File: src/rtl/seq_exp_golomb_enc_if.sv
// Exp-Golomb encoder stream interface.
//   in_*  : syntax element request (valid/ready), mode, value, te range flag
//   out_* : codeword response (valid/ready), right-aligned code, length, error
// slave  = encoder side, master = producer/consumer side.
interface seq_exp_golomb_enc_if #(
   parameter int VAL_W  = 16,
   parameter int CODE_W = 2*VAL_W+1
);
   logic              in_valid;
   logic              in_ready;
   logic [2:0]        in_mode;
   logic [VAL_W-1:0]  in_val;
   logic              in_te_max1;
   logic              out_valid;
   logic              out_ready;
   logic [CODE_W-1:0] out_code;
   logic [5:0]        out_len;
   logic              out_err;

   modport master (
      output in_valid, in_mode, in_val, in_te_max1, out_ready,
      input  in_ready, out_valid, out_code, out_len, out_err
   );

   modport slave (
      input  in_valid, in_mode, in_val, in_te_max1, out_ready,
      output in_ready, out_valid, out_code, out_len, out_err
   );
endinterface

File: src/rtl/seq_exp_golomb_enc.sv
// Two-stage Exp-Golomb encoder for H.264 ue/se/me/te syntax elements.
//   clk, rst : clock, synchronous active-high reset
//   bus      : seq_exp_golomb_enc_if.slave (element in, codeword out)
//   mb_start : clears the emitted-bit counter
//   bit_cnt  : saturating count of emitted codeword bits
// Stage 1 maps the element to codeNum, stage 2 builds codeNum+1 and its length.
// Optional feature macro: EG_BITCNT_EN (bit counter); when undefined bit_cnt=0.
module seq_exp_golomb_enc #(
   parameter int VAL_W  = 16,
   parameter int CODE_W = 2*VAL_W+1
) (
   input  logic                 clk,
   input  logic                 rst,
   seq_exp_golomb_enc_if.slave  bus,
   input  logic                 mb_start,
   output logic [15:0]          bit_cnt
);
   localparam int CN_W = VAL_W + 1;

   // coded_block_pattern -> codeNum, inverse of the me mapping table
   // (ChromaArrayType 1/2). Entries past 47 are never used (range error).
   localparam logic [5:0] ME_INTRA [64] = '{
      6'd3,  6'd29, 6'd30, 6'd17, 6'd31, 6'd18, 6'd37, 6'd8,
      6'd32, 6'd38, 6'd19, 6'd9,  6'd20, 6'd10, 6'd11, 6'd2,
      6'd16, 6'd33, 6'd34, 6'd21, 6'd35, 6'd22, 6'd39, 6'd4,
      6'd36, 6'd40, 6'd23, 6'd5,  6'd24, 6'd6,  6'd7,  6'd1,
      6'd41, 6'd42, 6'd43, 6'd25, 6'd44, 6'd26, 6'd46, 6'd12,
      6'd45, 6'd47, 6'd27, 6'd13, 6'd28, 6'd14, 6'd15, 6'd0,
      6'd0,  6'd0,  6'd0,  6'd0,  6'd0,  6'd0,  6'd0,  6'd0,
      6'd0,  6'd0,  6'd0,  6'd0,  6'd0,  6'd0,  6'd0,  6'd0};
   localparam logic [5:0] ME_INTER [64] = '{
      6'd0,  6'd2,  6'd3,  6'd7,  6'd4,  6'd8,  6'd17, 6'd13,
      6'd5,  6'd18, 6'd9,  6'd14, 6'd10, 6'd15, 6'd16, 6'd11,
      6'd1,  6'd32, 6'd33, 6'd36, 6'd34, 6'd37, 6'd44, 6'd40,
      6'd35, 6'd45, 6'd38, 6'd41, 6'd39, 6'd42, 6'd43, 6'd19,
      6'd6,  6'd24, 6'd25, 6'd20, 6'd26, 6'd21, 6'd46, 6'd28,
      6'd27, 6'd47, 6'd22, 6'd29, 6'd23, 6'd30, 6'd31, 6'd12,
      6'd0,  6'd0,  6'd0,  6'd0,  6'd0,  6'd0,  6'd0,  6'd0,
      6'd0,  6'd0,  6'd0,  6'd0,  6'd0,  6'd0,  6'd0,  6'd0};

   logic              s1_valid, s1_err, s1_te1, s1_tebit;
   logic [CN_W-1:0]   s1_cn;
   logic              s2_valid, s2_err;
   logic [CODE_W-1:0] s2_code;
   logic [5:0]        s2_len;

   logic              acc, s2_load, out_hs;
   logic [CN_W-1:0]   cn_d, se_neg, cn1;
   logic              err_d, te1_d, tebit_d, me_bad;
   logic [5:0]        cbp, msb;
   logic [CODE_W-1:0] code_d;
   logic [5:0]        len_d;

   assign bus.in_ready  = !rst && (!s1_valid || !s2_valid || bus.out_ready);
   assign acc           = bus.in_valid && bus.in_ready;
   assign s2_load       = s1_valid && (!s2_valid || bus.out_ready);
   assign out_hs        = s2_valid && bus.out_ready;
   assign bus.out_valid = s2_valid;
   assign bus.out_code  = s2_code;
   assign bus.out_len   = s2_len;
   assign bus.out_err   = s2_err;

   // magnitude of a non-positive se value, one bit wider so -min fits
   assign se_neg = CN_W'(0) - {bus.in_val[VAL_W-1], bus.in_val};
   assign cbp    = bus.in_val[5:0];
   assign me_bad = (|bus.in_val[VAL_W-1:6]) || (cbp > 6'd47);

   // stage 1: element -> codeNum
   always_comb begin
      cn_d    = '0;
      err_d   = 1'b0;
      te1_d   = 1'b0;
      tebit_d = 1'b0;
      case (bus.in_mode)
         3'd0: cn_d = {1'b0, bus.in_val};
         3'd1: begin
            if (!bus.in_val[VAL_W-1] && (|bus.in_val))
               cn_d = {bus.in_val, 1'b0} - CN_W'(1);
            else
               cn_d = {se_neg[VAL_W-1:0], 1'b0};
         end
         3'd2, 3'd3: begin
            if (me_bad)
               err_d = 1'b1;
            else if (bus.in_mode == 3'd2)
               cn_d = CN_W'(ME_INTRA[cbp]);
            else
               cn_d = CN_W'(ME_INTER[cbp]);
         end
         3'd4: begin
            if (!bus.in_te_max1)
               cn_d = {1'b0, bus.in_val};
            else if (|bus.in_val[VAL_W-1:1])
               err_d = 1'b1;
            else begin
               // cMax==1: single inverted bit instead of an Exp-Golomb code
               te1_d   = 1'b1;
               tebit_d = ~bus.in_val[0];
            end
         end
         default: err_d = 1'b1;
      endcase
   end

   // stage 2: codeword = codeNum+1 sent in 2M+1 bits, M = msb index of it
   assign cn1 = s1_cn + CN_W'(1);

   always_comb begin
      msb = '0;
      for (int i = 0; i < CN_W; i++)
         if (cn1[i]) msb = 6'(i);
   end

   always_comb begin
      code_d = '0;
      len_d  = '0;
      if (s1_err) begin
         code_d = '0;
      end else if (s1_te1) begin
         code_d[0] = s1_tebit;
         len_d     = 6'd1;
      end else begin
         code_d[CN_W-1:0] = cn1;
         len_d            = {msb[4:0], 1'b0} + 6'd1;
      end
   end

   always_ff @(posedge clk) begin
      if (rst) begin
         s1_valid <= 1'b0;
         s1_cn    <= '0;
         s1_err   <= 1'b0;
         s1_te1   <= 1'b0;
         s1_tebit <= 1'b0;
         s2_valid <= 1'b0;
         s2_code  <= '0;
         s2_len   <= '0;
         s2_err   <= 1'b0;
      end else begin
         if (acc) begin
            s1_valid <= 1'b1;
            s1_cn    <= cn_d;
            s1_err   <= err_d;
            s1_te1   <= te1_d;
            s1_tebit <= tebit_d;
         end else if (s2_load) begin
            s1_valid <= 1'b0;
         end
         // output register refills in the same cycle it drains
         if (s2_load) begin
            s2_valid <= 1'b1;
            s2_code  <= code_d;
            s2_len   <= len_d;
            s2_err   <= s1_err;
         end else if (bus.out_ready) begin
            s2_valid <= 1'b0;
         end
      end
   end

`ifdef EG_BITCNT_EN
   logic [16:0] cnt_sum;
   assign cnt_sum = {1'b0, bit_cnt} + 17'(s2_len);

   always_ff @(posedge clk) begin
      if (rst)
         bit_cnt <= '0;
      else if (mb_start)
         bit_cnt <= out_hs ? 16'(s2_len) : 16'd0;
      else if (out_hs)
         bit_cnt <= cnt_sum[16] ? 16'hFFFF : cnt_sum[15:0];
   end
`else
   logic unused_mb_start;
   assign unused_mb_start = mb_start ^ out_hs;
   assign bit_cnt = '0;
`endif
endmodule

File: src/flat_wrapper.sv
// flat-port wrapper written by rule: the top's interface ports become plain ports
module seq_exp_golomb_enc_flat 
#(
   parameter int VAL_W  = 16,
   parameter int CODE_W = 2*VAL_W+1
)
  (clk, rst, mb_start, bit_cnt, bus_in_valid, bus_in_mode, bus_in_val, bus_in_te_max1, bus_out_ready, bus_in_ready, bus_out_valid, bus_out_code, bus_out_len, bus_out_err);
  seq_exp_golomb_enc_if #(.VAL_W(VAL_W), .CODE_W(CODE_W)) bus_i ();
  input  logic clk;
  input  logic rst;
  input  logic mb_start;
  output logic [15:0] bit_cnt;
  input wire logic [$bits(bus_i.in_valid)-1:0] bus_in_valid;
  input wire logic [$bits(bus_i.in_mode)-1:0] bus_in_mode;
  input wire logic [$bits(bus_i.in_val)-1:0] bus_in_val;
  input wire logic [$bits(bus_i.in_te_max1)-1:0] bus_in_te_max1;
  input wire logic [$bits(bus_i.out_ready)-1:0] bus_out_ready;
  output wire logic [$bits(bus_i.in_ready)-1:0] bus_in_ready;
  output wire logic [$bits(bus_i.out_valid)-1:0] bus_out_valid;
  output wire logic [$bits(bus_i.out_code)-1:0] bus_out_code;
  output wire logic [$bits(bus_i.out_len)-1:0] bus_out_len;
  output wire logic [$bits(bus_i.out_err)-1:0] bus_out_err;
  assign bus_i.in_valid = bus_in_valid;
  assign bus_i.in_mode = bus_in_mode;
  assign bus_i.in_val = bus_in_val;
  assign bus_i.in_te_max1 = bus_in_te_max1;
  assign bus_i.out_ready = bus_out_ready;
  assign bus_in_ready = bus_i.in_ready;
  assign bus_out_valid = bus_i.out_valid;
  assign bus_out_code = bus_i.out_code;
  assign bus_out_len = bus_i.out_len;
  assign bus_out_err = bus_i.out_err;
  seq_exp_golomb_enc #(.VAL_W(VAL_W), .CODE_W(CODE_W)) u_core (.clk(clk), .rst(rst), .bus(bus_i), .mb_start(mb_start), .bit_cnt(bit_cnt));
endmodule
File: config.mk
export PLATFORM = asap7
export DESIGN_NAME = seq_exp_golomb_enc_flat
export DESIGN_NICKNAME = d
export VERILOG_FILES = /design/src/rtl/seq_exp_golomb_enc_if.sv /design/src/rtl/seq_exp_golomb_enc.sv /design/src/flat_wrapper.sv
export SDC_FILE = /design/constraint.sdc
export NUM_CORES = 1
export LEC_CHECK = 0
export BUFFER_PORTS_ARGS = -buffer_cell BUFx2_ASAP7_75t_R
export CELL_PAD_IN_SITES_DETAIL_PLACEMENT = 1
export CELL_PAD_IN_SITES_GLOBAL_PLACEMENT = 1
export CORE_UTILIZATION = 44
export CORNER = TC
export DETAILED_ROUTE_END_ITERATION = 10
export GPL_TIMING_DRIVEN = 0
export PLACE_DENSITY = 0.91
export SYNTH_ARGS = -nofsm -noshare
export SYNTH_HDL_FRONTEND = slang
export SYNTH_SLANG_ARGS = --single-unit
File: constraint.sdc
# times in ps, capacitances in fF
create_clock -name clk -period 460 [get_ports clk]
set_input_delay 23 -clock clk [delete_from_list [all_inputs] [get_ports clk]]
set_output_delay 23 -clock clk [all_outputs]
set_load 10 [all_outputs]
File: asap7_excerpts/config.mk
# Excerpt of asap7/config.mk
# A value set with ?= is a default, which the design's own settings replace.
export DONT_USE_CELLS          = *x1p*_ASAP7* *xp*_ASAP7*
export DONT_USE_CELLS          += SDF* ICG*
export IO_PLACER_H             ?= M4
export IO_PLACER_V             ?= M5
export PLACE_DENSITY ?= 0.60
export MIN_ROUTING_LAYER       ?= M2
export MIN_CLK_ROUTING_LAYER   ?= M4
export MAX_ROUTING_LAYER       ?= M7
File: asap7_excerpts/tech.lef
# Excerpt of asap7/lef/asap7_tech_1x_201209.lef
LAYER M1
  TYPE ROUTING ;
  DIRECTION VERTICAL ;
  PITCH 0.036 ;
  WIDTH 0.018 ;
END M1
LAYER M2
  TYPE ROUTING ;
  DIRECTION HORIZONTAL ;
  WIDTH 0.018 ;
  PITCH 0.045 0.036 ;
END M2
LAYER M3
  TYPE ROUTING ;
  DIRECTION VERTICAL ;
  PITCH 0.036 ;
  WIDTH 0.018 ;
END M3
LAYER M4
  TYPE ROUTING ;
  DIRECTION HORIZONTAL ;
  PITCH 0.048 ;
  WIDTH 0.024 ;
END M4
LAYER M5
  TYPE ROUTING ;
  DIRECTION VERTICAL ;
  PITCH 0.048 ;
  WIDTH 0.024 ;
END M5
LAYER M6
  TYPE ROUTING ;
  DIRECTION HORIZONTAL ;
  PITCH 0.064 ;
  WIDTH 0.032 ;
END M6
LAYER M7
  TYPE ROUTING ;
  DIRECTION VERTICAL ;
  PITCH 0.064 ;
  WIDTH 0.032 ;
  TYPE ROUTING ;
  DIRECTION VERTICAL ;
END M7
# Excerpt of asap7/lef/asap7sc7p5t_28_R_1x_220121a.lef
SITE asap7sc7p5t
  CLASS CORE ;
  SIZE 0.054 BY 0.270 ;
END asap7sc7p5t
File: asap7_excerpts/setRC.tcl
# Excerpt of asap7/setRC.tcl
# kohm/um and fF/um, for estimates until the routed wires are extracted.
set_layer_rc -layer M2 -resistance 4.62311E-02 -capacitance 1.84542E-01
set_layer_rc -layer M3 -resistance 3.63251E-02 -capacitance 1.53955E-01
set_layer_rc -layer M4 -resistance 2.03083E-02 -capacitance 1.89434E-01
set_layer_rc -layer M5 -resistance 1.93005E-02 -capacitance 1.71593E-01
set_layer_rc -layer M6 -resistance 1.18619E-02 -capacitance 1.76146E-01
set_layer_rc -layer M7 -resistance 1.25311E-02 -capacitance 1.47030E-01
set_wire_rc -signal -resistance 3.23151E-02 -capacitance 1.73323E-01
set_wire_rc -clock -resistance 5.13971E-02 -capacitance 1.44549E-01
File: asap7_excerpts/cells.lib
/* Parts of the Liberty data used for synthesis and timing (excerpt, values as in the source).
   Cells: for some kinds of gate, the type with the most total area after synthesis of run 1. Some
   cells of the worst setup path after layout of run 1 are included. Some of that path's arcs have
   their delay table, with only the index points near the path's slews and loads. Of an arc's
   conditions, only those that set its delay on the path are kept. All files have the units and
   conditions of the first. Everything else is left out. */
/* asap7/lib/NLDM/asap7sc7p5t_AO_RVT_TT_nldm_211120.lib.gz */
library (asap7sc7p5t_AO_RVT_TT_nldm_211120) {
  delay_model : table_lookup;
  capacitive_load_unit (1,ff);
  leakage_power_unit : "1pW";
  time_unit : "1ps";
  voltage_unit : "1V";
  nom_temperature : 25;
  nom_voltage : 0.7;
  operating_conditions (PVT_0P7V_25C) {
    process : 1;
    temperature : 25;
    voltage : 0.7;
  }
  lu_table_template (delay_template_7x7_x1) {
    variable_1 : input_net_transition;
    variable_2 : total_output_net_capacitance;
  }
  cell (AO21x1_ASAP7_75t_R) {
    area : 0.08748;
    leakage_power () {
      value : 121.333;
    }
    pin (Y) {
      direction : output;
      function : "(A1 * A2) + (B)";
    }
    pin (A1) {
      direction : input;
      capacitance : 0.556025;
      rise_capacitance : 0.556025;
      fall_capacitance : 0.547479;
    }
    pin (A2) {
      direction : input;
      capacitance : 0.57002;
      rise_capacitance : 0.57002;
      fall_capacitance : 0.56961;
    }
    pin (B) {
      direction : input;
      capacitance : 0.570737;
      rise_capacitance : 0.56451;
      fall_capacitance : 0.570737;
    }
  }
  cell (AOI21x1_ASAP7_75t_R) {
    area : 0.11664;
    pin (Y) {
      direction : output;
      function : "(!A1 * !B) + (!A2 * !B)";
      timing () {
        related_pin : "A1";
        timing_sense : negative_unate;
        timing_type : combinational;
        cell_rise (delay_template_7x7_x1) {
          index_1 ("10, 20");
          index_2 ("0.36, 0.72, 1.44");
          values ( \
            "9.4793, 11.0027, 13.9756", \
            "11.3523, 13.1862, 16.4899" \
          );
        }
      }
    }
    pin (A1) {
      direction : input;
      capacitance : 1.11252;
      rise_capacitance : 1.09883;
      fall_capacitance : 1.11252;
    }
    pin (A2) {
      direction : input;
      capacitance : 0.963289;
      rise_capacitance : 0.963289;
      fall_capacitance : 0.962465;
    }
    pin (B) {
      direction : input;
      capacitance : 1.13437;
      rise_capacitance : 1.13437;
      fall_capacitance : 1.1324;
    }
  }
}
/* asap7/lib/NLDM/asap7sc7p5t_INVBUF_RVT_TT_nldm_220122.lib.gz */
library (asap7sc7p5t_INVBUF_RVT_TT_nldm_211120) {
  lu_table_template (delay_template_7x7_x1) {
    variable_1 : input_net_transition;
    variable_2 : total_output_net_capacitance;
  }
  cell (BUFx2_ASAP7_75t_R) {
    area : 0.0729;
    leakage_power () {
      value : 136.426;
    }
    pin (Y) {
      direction : output;
      function : "A";
    }
    pin (A) {
      direction : input;
      capacitance : 0.534279;
      rise_capacitance : 0.534279;
      fall_capacitance : 0.53423;
    }
  }
  cell (BUFx6f_ASAP7_75t_R) {
    area : 0.1458;
    pin (Y) {
      direction : output;
      function : "A";
      timing () {
        related_pin : "A";
        timing_sense : positive_unate;
        timing_type : combinational;
        cell_fall (delay_template_7x7_x1) {
          index_1 ("10, 20");
          index_2 ("2.88, 5.76, 11.52, 23.04");
          values ( \
            "17.6858, 19.9362, 23.7036, 30.4251", \
            "21.2604, 23.4789, 27.2467, 33.9522" \
          );
        }
      }
    }
    pin (A) {
      direction : input;
      capacitance : 1.20287;
      rise_capacitance : 1.20169;
      fall_capacitance : 1.20287;
    }
  }
}
/* asap7/lib/NLDM/asap7sc7p5t_SEQ_RVT_TT_nldm_220123.lib */
library (asap7sc7p5t_SEQ_RVT_TT_nldm_220123) {
  lu_table_template (delay_template_7x7) {
    variable_1 : input_net_transition;
    variable_2 : total_output_net_capacitance;
  }
  cell (DFFHQNx1_ASAP7_75t_R) {
    area : 0.2916;
    leakage_power () {
      value : 229.737;
    }
    pin (QN) {
      direction : output;
      function : "IQN";
      timing () {
        related_pin : "CLK";
        timing_sense : non_unate;
        timing_type : rising_edge;
        cell_fall (delay_template_7x7) {
          index_1 ("10, 20, 40");
          index_2 ("1.44, 2.88, 5.76");
          values ( \
            "52.3665, 60.6831, 73.1098", \
            "55.6394, 63.9543, 76.3841", \
            "61.2689, 69.5821, 82.014" \
          );
        }
      }
    }
    pin (CLK) {
      direction : input;
      capacitance : 0.474736;
      rise_capacitance : 0.474467;
      fall_capacitance : 0.474736;
    }
    pin (D) {
      direction : input;
      capacitance : 0.558822;
      rise_capacitance : 0.558822;
      fall_capacitance : 0.555706;
    }
    ff (IQN,IQNN) {
      clocked_on : "CLK";
      next_state : "!D";
    }
  }
}
/* asap7/lib/NLDM/asap7sc7p5t_SIMPLE_RVT_TT_nldm_211120.lib.gz */
library (asap7sc7p5t_SIMPLE_RVT_TT_nldm_211120) {
  lu_table_template (delay_template_7x7_x1) {
    variable_1 : input_net_transition;
    variable_2 : total_output_net_capacitance;
  }
  cell (NAND2x1_ASAP7_75t_R) {
    area : 0.08748;
    leakage_power () {
      value : 91.2355;
    }
    pin (Y) {
      direction : output;
      function : "(!A) + (!B)";
    }
    pin (A) {
      direction : input;
      capacitance : 0.990183;
      rise_capacitance : 0.990183;
      fall_capacitance : 0.953971;
    }
    pin (B) {
      direction : input;
      capacitance : 0.990331;
      rise_capacitance : 0.988843;
      fall_capacitance : 0.990331;
    }
  }
  cell (OR3x1_ASAP7_75t_R) {
    area : 0.08748;
    pin (Y) {
      direction : output;
      function : "(A) + (B) + (C)";
      timing () {
        related_pin : "C";
        timing_sense : positive_unate;
        timing_type : combinational;
        cell_fall (delay_template_7x7_x1) {
          index_1 ("40, 80, 160");
          index_2 ("0.72, 1.44, 2.88");
          values ( \
            "34.8504, 38.4776, 44.4442", \
            "40.131, 43.9123, 50.0861", \
            "47.9471, 51.9898, 58.5046" \
          );
        }
      }
    }
    pin (A) {
      direction : input;
      capacitance : 0.591509;
      rise_capacitance : 0.591509;
      fall_capacitance : 0.589412;
    }
    pin (B) {
      direction : input;
      capacitance : 0.553062;
      rise_capacitance : 0.541743;
      fall_capacitance : 0.553062;
    }
    pin (C) {
      direction : input;
      capacitance : 0.553348;
      rise_capacitance : 0.540973;
      fall_capacitance : 0.553348;
    }
  }
  cell (XNOR2x2_ASAP7_75t_R) {
    area : 0.16038;
    leakage_power () {
      value : 236.537;
    }
    pin (Y) {
      direction : output;
      function : "(A * B) + (!A * !B)";
    }
    pin (A) {
      direction : input;
      capacitance : 0.972655;
      rise_capacitance : 0.968393;
      fall_capacitance : 0.972655;
    }
    pin (B) {
      direction : input;
      capacitance : 0.940348;
      rise_capacitance : 0.940348;
      fall_capacitance : 0.83577;
    }
  }
  cell (XOR2x2_ASAP7_75t_R) {
    area : 0.16038;
    pin (Y) {
      direction : output;
      function : "(A * !B) + (!A * B)";
      timing () {
        related_pin : "B";
        timing_sense : positive_unate;
        timing_type : combinational;
        when : "!A";
        cell_fall (delay_template_7x7_x1) {
          index_1 ("10, 20, 40");
          index_2 ("1.44, 2.88");
          values ( \
            "27.651, 31.2675", \
            "30.3008, 33.9203", \
            "35.2004, 38.8317" \
          );
        }
      }
    }
    pin (A) {
      direction : input;
      capacitance : 0.920837;
      rise_capacitance : 0.839147;
      fall_capacitance : 0.920837;
    }
    pin (B) {
      direction : input;
      capacitance : 0.972031;
      rise_capacitance : 0.972031;
      fall_capacitance : 0.964337;
    }
  }
}
# [Cells and area after synthesis of run 1, for the excerpt's cell types]
[synth_cells_by_type] cell_type="DFFHQNx1" count=45 total_area_um2=13.122
[synth_cells_by_type] cell_type="BUFx2" count=70 total_area_um2=5.103
[synth_cells_by_type] cell_type="AO21x1" count=44 total_area_um2=3.849
[synth_cells_by_type] cell_type="XNOR2x2" count=21 total_area_um2=3.368
[synth_cells_by_type] cell_type="NAND2x1" count=35 total_area_um2=3.062
[synth_cells_by_type] cell_type="OR3x1" count=34 total_area_um2=2.974
[synth_cells_by_type] cell_type="XOR2x2" count=11 total_area_um2=1.764
[synth_cells_by_type] cell_type="AOI21x1" count=10 total_area_um2=1.166
[synth_cells_by_type] cell_type="BUFx6f" count=2 total_area_um2=0.292
[synth_cells_by_type] cell_type="other types (27)" count=287 total_area_um2=27.002
[synth_cells_by_type] cell_type="total" count=559 total_area_um2=61.703

# [Worst setup path after layout of run 1, arc by arc]
# With extracted wires. A load is pins plus wire; the timer also models wire resistance, so a delay can differ from the table's value at that load.
[layout_path_start] path_kind="flip-flop to flip-flop" launch_clock_arrival_ps=56.9
[layout_path_arcs] cell_type="DFFHQNx1" pins="CLK->QN" edge_in_out="rise->fall" input_wire_delay_ps=0.0 input_transition_ps=25.5 load_cap_fF=5.55 cell_delay_ps=76.8 out_arrival_ps=133.6
[layout_path_arcs] cell_type="OR5x2" pins="D->Y" edge_in_out="fall->fall" input_wire_delay_ps=0.4 input_transition_ps=53.5 load_cap_fF=5.06 cell_delay_ps=74.6 out_arrival_ps=208.6
[layout_path_arcs] cell_type="OR3x1" pins="B->Y" edge_in_out="fall->fall" input_wire_delay_ps=0.5 input_transition_ps=35.5 load_cap_fF=1.50 cell_delay_ps=38.3 out_arrival_ps=247.4
[layout_path_arcs] cell_type="BUFx6f" pins="A->Y" edge_in_out="fall->fall" input_wire_delay_ps=0.2 input_transition_ps=17.8 load_cap_fF=8.38 cell_delay_ps=23.9 out_arrival_ps=271.5
[layout_path_arcs] cell_type="OR4x1" pins="C->Y" edge_in_out="fall->fall" input_wire_delay_ps=1.1 input_transition_ps=15.7 load_cap_fF=4.73 cell_delay_ps=55.8 out_arrival_ps=328.4
[layout_path_arcs] cell_type="OR3x1" pins="C->Y" edge_in_out="fall->fall" input_wire_delay_ps=0.3 input_transition_ps=43.3 load_cap_fF=1.18 cell_delay_ps=37.6 out_arrival_ps=366.3
[layout_path_arcs] cell_type="XOR2x2" pins="B->Y" edge_in_out="fall->fall" input_wire_delay_ps=0.1 input_transition_ps=16.1 load_cap_fF=1.91 cell_delay_ps=30.4 out_arrival_ps=396.8
[layout_path_arcs] cell_type="OR2x2" pins="B->Y" edge_in_out="fall->fall" input_wire_delay_ps=0.1 input_transition_ps=14.1 load_cap_fF=2.09 cell_delay_ps=26.9 out_arrival_ps=423.9
[layout_path_arcs] cell_type="OR3x1" pins="A->Y" edge_in_out="fall->fall" input_wire_delay_ps=0.1 input_transition_ps=14.2 load_cap_fF=1.36 cell_delay_ps=31.1 out_arrival_ps=455.1
[layout_path_arcs] cell_type="AOI21x1" pins="A1->Y" edge_in_out="fall->rise" input_wire_delay_ps=0.1 input_transition_ps=16.4 load_cap_fF=0.60 cell_delay_ps=11.8 out_arrival_ps=467.0
[layout_path_end] arrival_time_ps=467.1 required_ps=504.2 path_slack_ps=37.2

==> flow_summary_export.csv, run 1 <==
group,metric,value,unit
routing,firstDrtPassIters,4,
cts,postCtsHoldBufs,4,
sta,worst_slew_pin_slew,78.19,ps
setup_path,cp-end-kind,"register",
cells_and_area,area_growth,14.37,%
yosys,yosys-top-cells-area,"DFFHQNx1, BUFx2, AO21x1",
global_routing,grt.overflow.total,0,
setup_path,crit_required,504,ps
setup_path,path_class,"register to register",
pwr,power_per_cell_area,4933,mW/mm^2
cells_and_area,final_area,70.57,um^2
yosys,yosysTopAreaCell,"DFFHQNx1",
yosys,syn_area_per_cell,0.1104,um^2
yosys,yosysSeqAreaShare,21.27,%
pwr,p_switching,115.7,uW
cells_and_area,final_layout_size_suffix_gt1_share,40.90,%
cells_and_area,finalCoreUtilization,51.63,%
yosys,yosys-top-cells-count,"BUFx2, INVx1, DFFHQNx1",
cts,cts_resized,0,
routing,via_count,5166,
yosys,syn-instance-count,559,
sta,rsz0062_at_grt,"false",
routing,ant_nets,0,
floorplanning,core_area,136.7,um^2
global_routing,grt_max_degree,15,
cells_and_area,fill_cells,1029,
floorplanning,start_util,45.15,%
hold_path,worstHoldPathType,"primary input to register",
global_routing,grt_pass1_wl,2343,um
place,place.gp.congestion,0.5322,
global_routing,use_m2,19.95,%
cts,path_clk_slew,28,ps
cts,clk_latency,59,ps
floorplanning,die_w,13.84,um
pwr,power_leakage,64.70,nW
routing,drt_first_iter_violations,89,
sta,finalCritPeriodShare,91.92,%
cells_and_area,nets,672,
pwr,ir_drop,2.129,mV
routing,wl_per_cell,1.986,um
setup_path,cp.arrival,467,ps
setup_path,cp_max_fo,10,
pwr,p_comb_share,36.2,%
global_routing,busiest_layer,"M3",
sta,maxSlewHeadroom,75.56,%
sta,finalSetupViolCount,0,
floorplanning,pin_count,83,
pwr,seq_power_share,35.6,%
yosys,synth_ff_type,"DFFHQNx1",
place,placed_cell_area,68.92,um^2
floorplanning,die-height,13.84,um
cts,numCtsBuffers,5,
cts,cts_setup_buffers,0,
yosys,async_reset_ff_share,0,%
outcome,status,"finished clean",
cells_and_area,antennaDiodeCount,0,
sta,hold_violations,0,
routing,drc,0,
routing,vias_per_cell,7.038,
yosys,yosysMostFrequentCell,"BUFx2",
place,port_buffers,46,
place,hpwl,1184,um
pwr,p_int,232.4,uW
sta,skew,4.560,ps
pwr,switching_share,33.23,%
sta,min_period,422.8,ps
floorplanning,die_area,191.6,um^2
yosys,ys_types,36,
cts,h-tree-depth,2,
sta,holdWs,5.696,ps
routing,wl,1458,um
yosys,synth_top_area_share,21.27,%
yosys,yosysWarnings,1,
sta,maxSlewViolCount,0,
pwr,pwr-share-clk,28.2,%
sta,max_freq,2365,MHz
yosys,yosys_register_bits,45,
cts,root_buffer,"BUFx4",
global_routing,grtUsagem3,20.36,%
cts,cts.sinks,45,
flow_run,cap_violations,0,
global_routing,grtUsageTotal,9.125,%
sta,finalSetupTns,0,ps
global_routing,grt.m4_usage,1.567,%
yosys,syn-cell-area,61.70,um^2
cts,cts_tree,"done",
floorplanning,rows,43,
global_routing,grt_pass1_vias,4929,
cts,clk_path_buf_depth,2,
setup_path,cp-start-kind,"register",
-- per-layer routing --
layer / part of all wire [%] / up-vias / wire length [um]
M2: 36 / 2726 / 529
M4: 8.0 / 66 / 117
M7: 0 / - / 0
M6: 0 / 0 / 0
M5: 2.9 / 0 / 42
M1: - / 2054 / -
M3: 53 / 320 / 768
-- area by class of cell --
cell class	count	area (um^2)	share of cell area [%]
well taps	86	2.508	3.554
flip-flops and latches	45	13.12	18.60
plain buffers	74	5.570	7.893
repair buffers	50	3.645	5.165
multi-input cells	382	40.47	57.36
clock buffers	8	1.356	1.921
inverters	57	2.493	3.533
tie cells	32	1.400	1.983
-- registers in the layout (all words and copies together), names as in the netlist --
register / flops
u_core.bus.out_code: 17
u_core.bus.out_err: 1
u_core.bus.out_len: 5
u_core.bus.out_valid: 1
u_core.s1_cn: 17
u_core.s1_err: 1
u_core.s1_te1: 1
u_core.s1_tebit: 1
u_core.s1_valid: 1
-- path summary, 6_finish.rpt --
| kind | slack (ps) | endpoint | start | depth (start not counted) |
|---|---|---|---|---|
| min reg2reg | 66 | u_core.bus.out_code[15] | u_core.bus.out_code[15] | 3 |
| max | 37 | u_core.bus.out_len[2] | u_core.s1_cn[3] | 9 |
| max reg2reg | 37 | u_core.bus.out_len[2] | u_core.s1_cn[3] | 9 |
| min | 6 | u_core.s1_cn[14] | bus_in_val[14] | 3 |
-- power by group through the flow --
stage	logic [mW]	registers (mW)	clock network, mW
after floorplan	0.107	0.128	0
after global placement	0.123	0.129	0
after detailed placement	0.125	0.129	0
after CTS	0.126	0.124	0.0992
after global routing	0.131	0.124	0.102
final	0.126	0.124	0.0981
-- cells by family after synthesis --
family,share of synthesized area [%]
compound gates,29.25
fa+ha+maj,0.4253
other cells,0.07089
xor+xnor,8.601
buf+inv,13.07
flops,21.27
simple gates,27.32
-- layout by cell type (no fill, tap or decap), types with 7 or more instances in the layout --
master | synthesis | final
AND3x1 | 28 | 28
AO21x1 | 44 | 44
XNOR2x2 | 21 | 21
OAI21x1 | 17 | 17
OA211x2 | 24 | 24
NOR2x1 | 21 | 21
OR3x1 | 34 | 34
AND2x2 | 33 | 33
OA21x2 | 23 | 23
NAND2x1 | 35 | 35
AO32x1 | 8 | 8
BUFx2 | 70 | 120
AO22x1 | 7 | 7
AO221x1 | 14 | 14
OR2x2 | 14 | 14
INVx1 | 57 | 57
DFFHQNx1 | 45 | 45
TIELOx1 | 1 | 32
AOI21x1 | 10 | 10
XOR2x2 | 11 | 11
OR4x1 | 9 | 9
-- worst max-delay path, stage by stage, from the launching register on --
cell and delay, ps:
DFFHQNx1 77, OR5x2 75, OR3x1 38, BUFx6f 24
OR4x1 56, OR3x1 38, XOR2x2 30, OR2x2 27
OR3x1 31, AOI21x1 12
-- stage by stage --
step	setup WS (ps)	power (mW)	instances
after global placement	45.85	0.2519	722
after floorplan	62.09	0.2358	590
after detailed placement	39.88	0.2538	722
after global routing	25.87	0.3572	734
after CTS	38.31	0.3487	734
final	37.17	0.3481	734
No activity file was read; power rests on OpenSTA's default activity.
==> run 2, diff against run 1 <==
CELL_PAD_IN_SITES_GLOBAL_PLACEMENT = 2   (was 1)
CORE_UTILIZATION = 36   (was 44)
CTS_BUF_LIST = BUFx8_ASAP7_75t_R   (was default)
PLACE_DENSITY = 0.92   (was 0.91)
==> run 2 against run 1 <==
Net effect: fmax up 0.82%; register-to-register slack better by 3 ps; total power is 4.1% lower; critical path depth did not move; via count is 0.35% lower; global-route usage down 1.4 points; clock power is 15% lower; core utilization shrank 9.9 points; clock skew decreased by 1.6 ps; die area is 19% higher; combinational power is essentially flat.
==> flow_summary_export.csv, run 2 (same netlist as run 1, synthesis figures left out) <==
group,metric,value,unit
routing,ant_nets,0,
sta,finalSetupViolCount,0,
sta,skew,2.920,ps
cells_and_area,antennaDiodeCount,0,
routing,vias_per_cell,6.947,
hold_path,hp-start,"bus_out_ready",
place,dp_cells,732,
routing,drc,0,
cts,path_clk_slew,19,ps
sta,finalCritPeriodShare,91.17,%
setup_path,worstPathCellList,"OR5x2 -> OR3x1 -> BUFx6f -> OR4x1 -> OR3x1 -> XOR2x2 -> OR2x2 -> OR3x1 -> AOI21x1",
setup_path,cp_top_family,"simple AND/OR/NAND/NOR gates",
cts,cts_tree,"done",
setup_path,timing.rr.start,"u_core.s1_cn[3]",
sta,rsz0062_at_grt,"false",
sta,maxSlewViolCount,0,
setup_path,path_buf_inv,1,
cells_and_area,area_growth,14.13,%
setup_path,rrSetupSlack,41,ps
cts,clk_path_buf_depth,2,
setup_path,path_class,"register to register",
pwr,power_leakage,64.06,nW
global_routing,grt_max_degree,16,
cts,cts.sinks,45,
setup_path,cp-start-kind,"register",
routing,via_count,5148,
cells_and_area,final_layout_size_suffix_gt1_share,40.62,%
setup_path,slowest_stage,"OR5x2",
place,place.gp.congestion,0.5467,
floorplanning,core_area,168.7,um^2
cts,root_buffer,"BUFx8",
sta,maxSlewHeadroom,75.06,%
hold_path,worstHoldPathType,"primary input to register",
cts,numCtsBuffers,5,
cells_and_area,layout_common_cells,"BUFx2, INVx1, DFFHQNx1",
routing,firstDrtPassIters,3,
cells_and_area,finalCoreUtilization,41.75,%
setup_path,ff2ff_path_depth,9,
sta,finalSetupTns,0,ps
floorplanning,die-height,15.09,um
floorplanning,start_util,36.58,%
routing,drt_first_iter_violations,106,
floorplanning,rows,48,
setup_path,cp-startpoint,"u_core.s1_cn[3]",
setup_path,critical-path-max-stage-delay,75,ps
cts,cts_resized,0,
cells_and_area,nets,669,
flow_run,cap_violations,0,
setup_path,cp_max_fo,10,
pwr,power_per_cell_area,4739,mW/mm^2
floorplanning,pin_count,83,
setup_path,timing.rr.end,"u_core.bus.out_len[2]",
global_routing,grtUsageTotal,7.772,%
setup_path,cp.arrival,455,ps
global_routing,grt.overflow.total,0,
cells_and_area,fin_cells,741,
setup_path,cp-end-kind,"register",
sta,max_freq,2384,MHz
floorplanning,die_w,15.09,um
cts,h-tree-depth,2,
setup_path,cp_common_cell,"OR3x1",
sta,worst_slew_pin_slew,79.80,ps
cts,clk_latency,50,ps
sta,hold_violations,0,
global_routing,grt_pass1_vias,4805,
place,hpwl,1198,um
cells_and_area,final_common_cell,"BUFx2",
routing,wl_per_cell,1.999,um
sta,min_period,419.4,ps
setup_path,crit_required,496,ps
setup_path,setup.worst_path.end,"u_core.bus.out_len[2]",
global_routing,grt_pass1_wl,2370,um
routing,wl,1481,um
setup_path,path_depth,9,
place,port_buffers,46,
outcome,status,"finished clean",
floorplanning,die_area,227.7,um^2
pwr,ir_drop,1.886,mV
run 2: repair_timing:
item,CTS,global route
setup buffers,0,0
endpoints found under the hold margin,1,0
hold buffers,1,0
run 2: worst min path at each step:
stage	slack, ps	to	cells after the start
5_1_grt	7	u_core.s1_valid	3
3_3_place_gp	50	u_core.s1_valid	3
6_report	6	u_core.s1_valid	3
2_1_floorplan	28	u_core.s1_valid	2
3_5_place_dp	52	u_core.s1_valid	3
4_1_cts	6	u_core.s1_valid	3
run 2: layout make-up:
| type | instances | area (um^2) |
|---|---|---|
| fill | 1173 | 98.24 |
| tie | 32 | 1.400 |
| multi-input combinational | 382 | 40.47 |
| tap | 96 | 2.799 |
| inverter | 57 | 2.493 |
| buffer | 74 | 5.570 |
| clock buffer | 5 | 0.8748 |
| sequential | 45 | 13.12 |
| clock inverter | 3 | 0.2624 |
| timing repair buffer | 47 | 3.426 |
run 2: through the flow:
step                      setup slack, ps  instance area, um^2  hold slack (ps)  power [mW]
after floorplan                     62.09                63.06            28.13      0.2358
after global placement              44.11                69.21            50.33      0.2527
after detailed placement            40.05                69.21            51.56      0.2540
after CTS                           40.92                70.42            6.062      0.3344
after global routing                28.52                70.42            6.661      0.3423
final                               40.60                70.42            6.425      0.3337
run 2: per-layer routing:
layer,global-route usage (%),vias to the layer above,wire (um)
M7,0,-,0
M6,0,0,0
M5,1.649,0,39
M4,1.462,44,86
M3,16.29,235,733
M2,17.99,2821,621
M1,-,2048,-
run 2: worst min-delay path, delay by kind of cell:
family,cells,cell delay [ps]
buf+inv,1,15
compound gates,1,11
simple gates,1,21
run 2: report_power, final:
part	switching, mW	internal, mW
combinational	0.0738	0.0519
sequential	0.00316	0.121
clock	0.0429	0.0405
==> run 3, diff against run 2 <==
CORE_UTILIZATION = 35   (was 36)
CTS_BUF_LIST = BUFx16f_ASAP7_75t_R   (was BUFx8_ASAP7_75t_R)
HOLD_SLACK_MARGIN = 15.0   (was default)
PLACE_DENSITY = 0.9   (was 0.92)
==> run 3 against run 2 <==
Net effect: register-to-register slack hardly changed; combinational power hardly changed; global-route usage is 0.19 points lower; sequential power hardly changed; fmax is 0.36% higher; core utilization is 0.12 points lower; sequential share of layout area is 0.25 points lower; first-iteration DRC count is 17% higher; clock power is 69% higher; design area is 1.4% higher; clock-buffer cell count is 1 higher; critical endpoint unchanged.
==> flow_summary_export.csv, run 3 (same netlist as run 1, synthesis figures left out) <==
group,metric,value,unit
outcome,status,"finished clean",
cells_and_area,multiInputGateArea,40.47,um^2
setup_path,cp_top_family,"simple AND/OR/NAND/NOR gates",
setup_path,cp_common_cell,"OR3x1",
place,place.gp.congestion,0.5374,
sta,finalSetupTns,0,ps
cts,clk_path_buf_depth,2,
sta,skew,3.438,ps
routing,ant_nets,0,
cts,path_clk_slew,13,ps
cts,numCtsBuffers,5,
cells_and_area,final_layout_size_suffix_gt1_share,40.62,%
hold_path,hp-start,"bus_out_ready",
cts,h-tree-depth,2,
pwr,ir_drop,2.543,mV
sta,hold_violations,0,
setup_path,crit_required,486,ps
floorplanning,core_area,171.5,um^2
setup_path,worstPathCellList,"OR5x2 -> OR3x1 -> BUFx6f -> OR4x1 -> OR3x1 -> XOR2x2 -> OR2x2 -> OR3x1 -> AOI21x1",
hold_path,holdPathStages,3,
routing,vias_per_cell,6.799,
global_routing,grt_pass1_vias,4755,
pwr,p_comb_share,32.0,%
global_routing,grt_max_degree,16,
cells_and_area,antennaDiodeCount,0,
floorplanning,rows,48,
routing,firstDrtPassIters,4,
hold_path,whs_endpoint,"u_core.s1_valid",
setup_path,cp.arrival,444,ps
sta,finalCritPeriodShare,90.85,%
routing,drt_first_iter_violations,124,
cts,clk_latency,42,ps
cells_and_area,final_common_cell,"BUFx2",
cts,cts_setup_buffers,0,
sta,worst_slew_pin_slew,77.28,ps
floorplanning,die_area,233.4,um^2
setup_path,rrSetupSlack,42,ps
routing,wl_m3,719,um
pwr,seq_power_share,32.1,%
pwr,power_leakage,65.83,nW
global_routing,grt_pass1_wl,2334,um
setup_path,cp-start-kind,"register",
cts,root_buffer,"BUFx16f",
pwr,power_per_cell_area,5494,mW/mm^2
setup_path,cp_max_fo,10,
hold_path,worstHoldPathType,"primary input to register",
routing,via_count,5038,
sta,min_period,417.9,ps
setup_path,ff2ff_path_depth,9,
routing,wl_per_cell,1.968,um
cells_and_area,layout_common_cells,"BUFx2, INVx1, DFFHQNx1",
pwr,p_switching,125.3,uW
global_routing,grt.overflow.total,0,
sta,rsz0062_at_grt,"false",
pwr,pwr-share-clk,35.9,%
floorplanning,start_util,35.99,%
cells_and_area,nets,669,
cts,postCtsHoldBufs,1,
sta,maxSlewHeadroom,75.85,%
place,placed_cell_area,69.21,um^2
setup_path,slowest_stage,"OR5x2",
global_routing,grtUsageTotal,7.580,%
routing,wl_m2,591,um
cts,cts.sinks,45,
cts,cts_resized,0,
floorplanning,die-height,15.28,um
cells_and_area,area_growth,15.69,%
pwr,p_int,266.8,uW
sta,max_freq,2393,MHz
cells_and_area,final_area,71.38,um^2
cells_and_area,fill_cells,1163,
routing,m4_length,106,um
setup_path,cp-end-kind,"register",
routing,wl,1458,um
routing,drc,0,
cells_and_area,finalCoreUtilization,41.63,%
setup_path,timing.rr.start,"u_core.s1_cn[3]",
sta,finalSetupViolCount,0,
floorplanning,pin_count,83,
setup_path,path_buf_inv,1,
place,hpwl,1193,um
place,port_buffers,46,
floorplanning,die_w,15.28,um
cts,cts_tree,"done",
cells_and_area,seq_area,13.12,um^2
setup_path,timing.rr.end,"u_core.bus.out_len[2]",
setup_path,critical-path-max-stage-delay,76,ps
setup_path,path_class,"register to register",
pwr,switching_share,31.95,%
flow_run,cap_violations,0,
sta,maxSlewViolCount,0,
run 3: final cells by class:
class / instances / area share, %
clock inverter: 2 / 0.2451
multi-input combinational: 382 / 56.70
clock buffer: 6 / 2.696
sequential: 45 / 18.38
inverter: 57 / 3.493
tie: 32 / 1.961
buffer: 74 / 7.802
tap: 96 / 3.922
timing repair buffer: 47 / 4.800
run 3: per-layer routing:
layer | vias up | global-route usage (%) | share of wire, %
M5 | 0 | 1.519 | 2.7
M7 | - | 0 | 0
M1 | 2048 | - | -
M4 | 47 | 1.683 | 7.3
M2 | 2710 | 17.52 | 41
M6 | 0 | 0 | 0
M3 | 233 | 15.82 | 49
run 3: power by group through the flow:
stage	Combinational (mW)	Sequential [mW]	Clock, mW
floorplan	0.107	0.128	0
finish	0.126	0.126	0.141
detailed placement	0.125	0.129	0
global route	0.131	0.126	0.145
CTS	0.125	0.126	0.142
global placement	0.124	0.129	0
run 3: worst max path at each step:
stage | cells after the start | endpoint | from | slack, ps
global placement | 9 | u_core.bus.out_len[2] | u_core.s1_cn[3] | 44
floorplan | 9 | u_core.bus.out_len[2] | u_core.s1_cn[3] | 62
finish | 9 | u_core.bus.out_len[2] | u_core.s1_cn[3] | 42
global route | 9 | u_core.bus.out_len[2] | u_core.s1_cn[3] | 29
detailed placement | 9 | u_core.bus.out_len[2] | u_core.s1_cn[3] | 43
CTS | 9 | u_core.bus.out_len[2] | u_core.s1_cn[3] | 44
run 3: worst min-delay path: stages:
cell	delay, ps
BUFx2	15
OR3x1	21
AOI21x1	11
run 3: stage by stage:
stage / worst slack [ps] / hold slack [ps] / total power [mW] / cells
2_1_floorplan: 62.09 / 28.13 / 0.2358 / 590
3_3_place_gp: 43.93 / 50.21 / 0.2528 / 732
3_5_place_dp: 42.56 / 51.66 / 0.2539 / 732
4_1_cts: 43.76 / 15.77 / 0.3936 / 741
5_1_grt: 29.28 / 16.00 / 0.4021 / 741
6_report: 42.09 / 15.91 / 0.3922 / 741
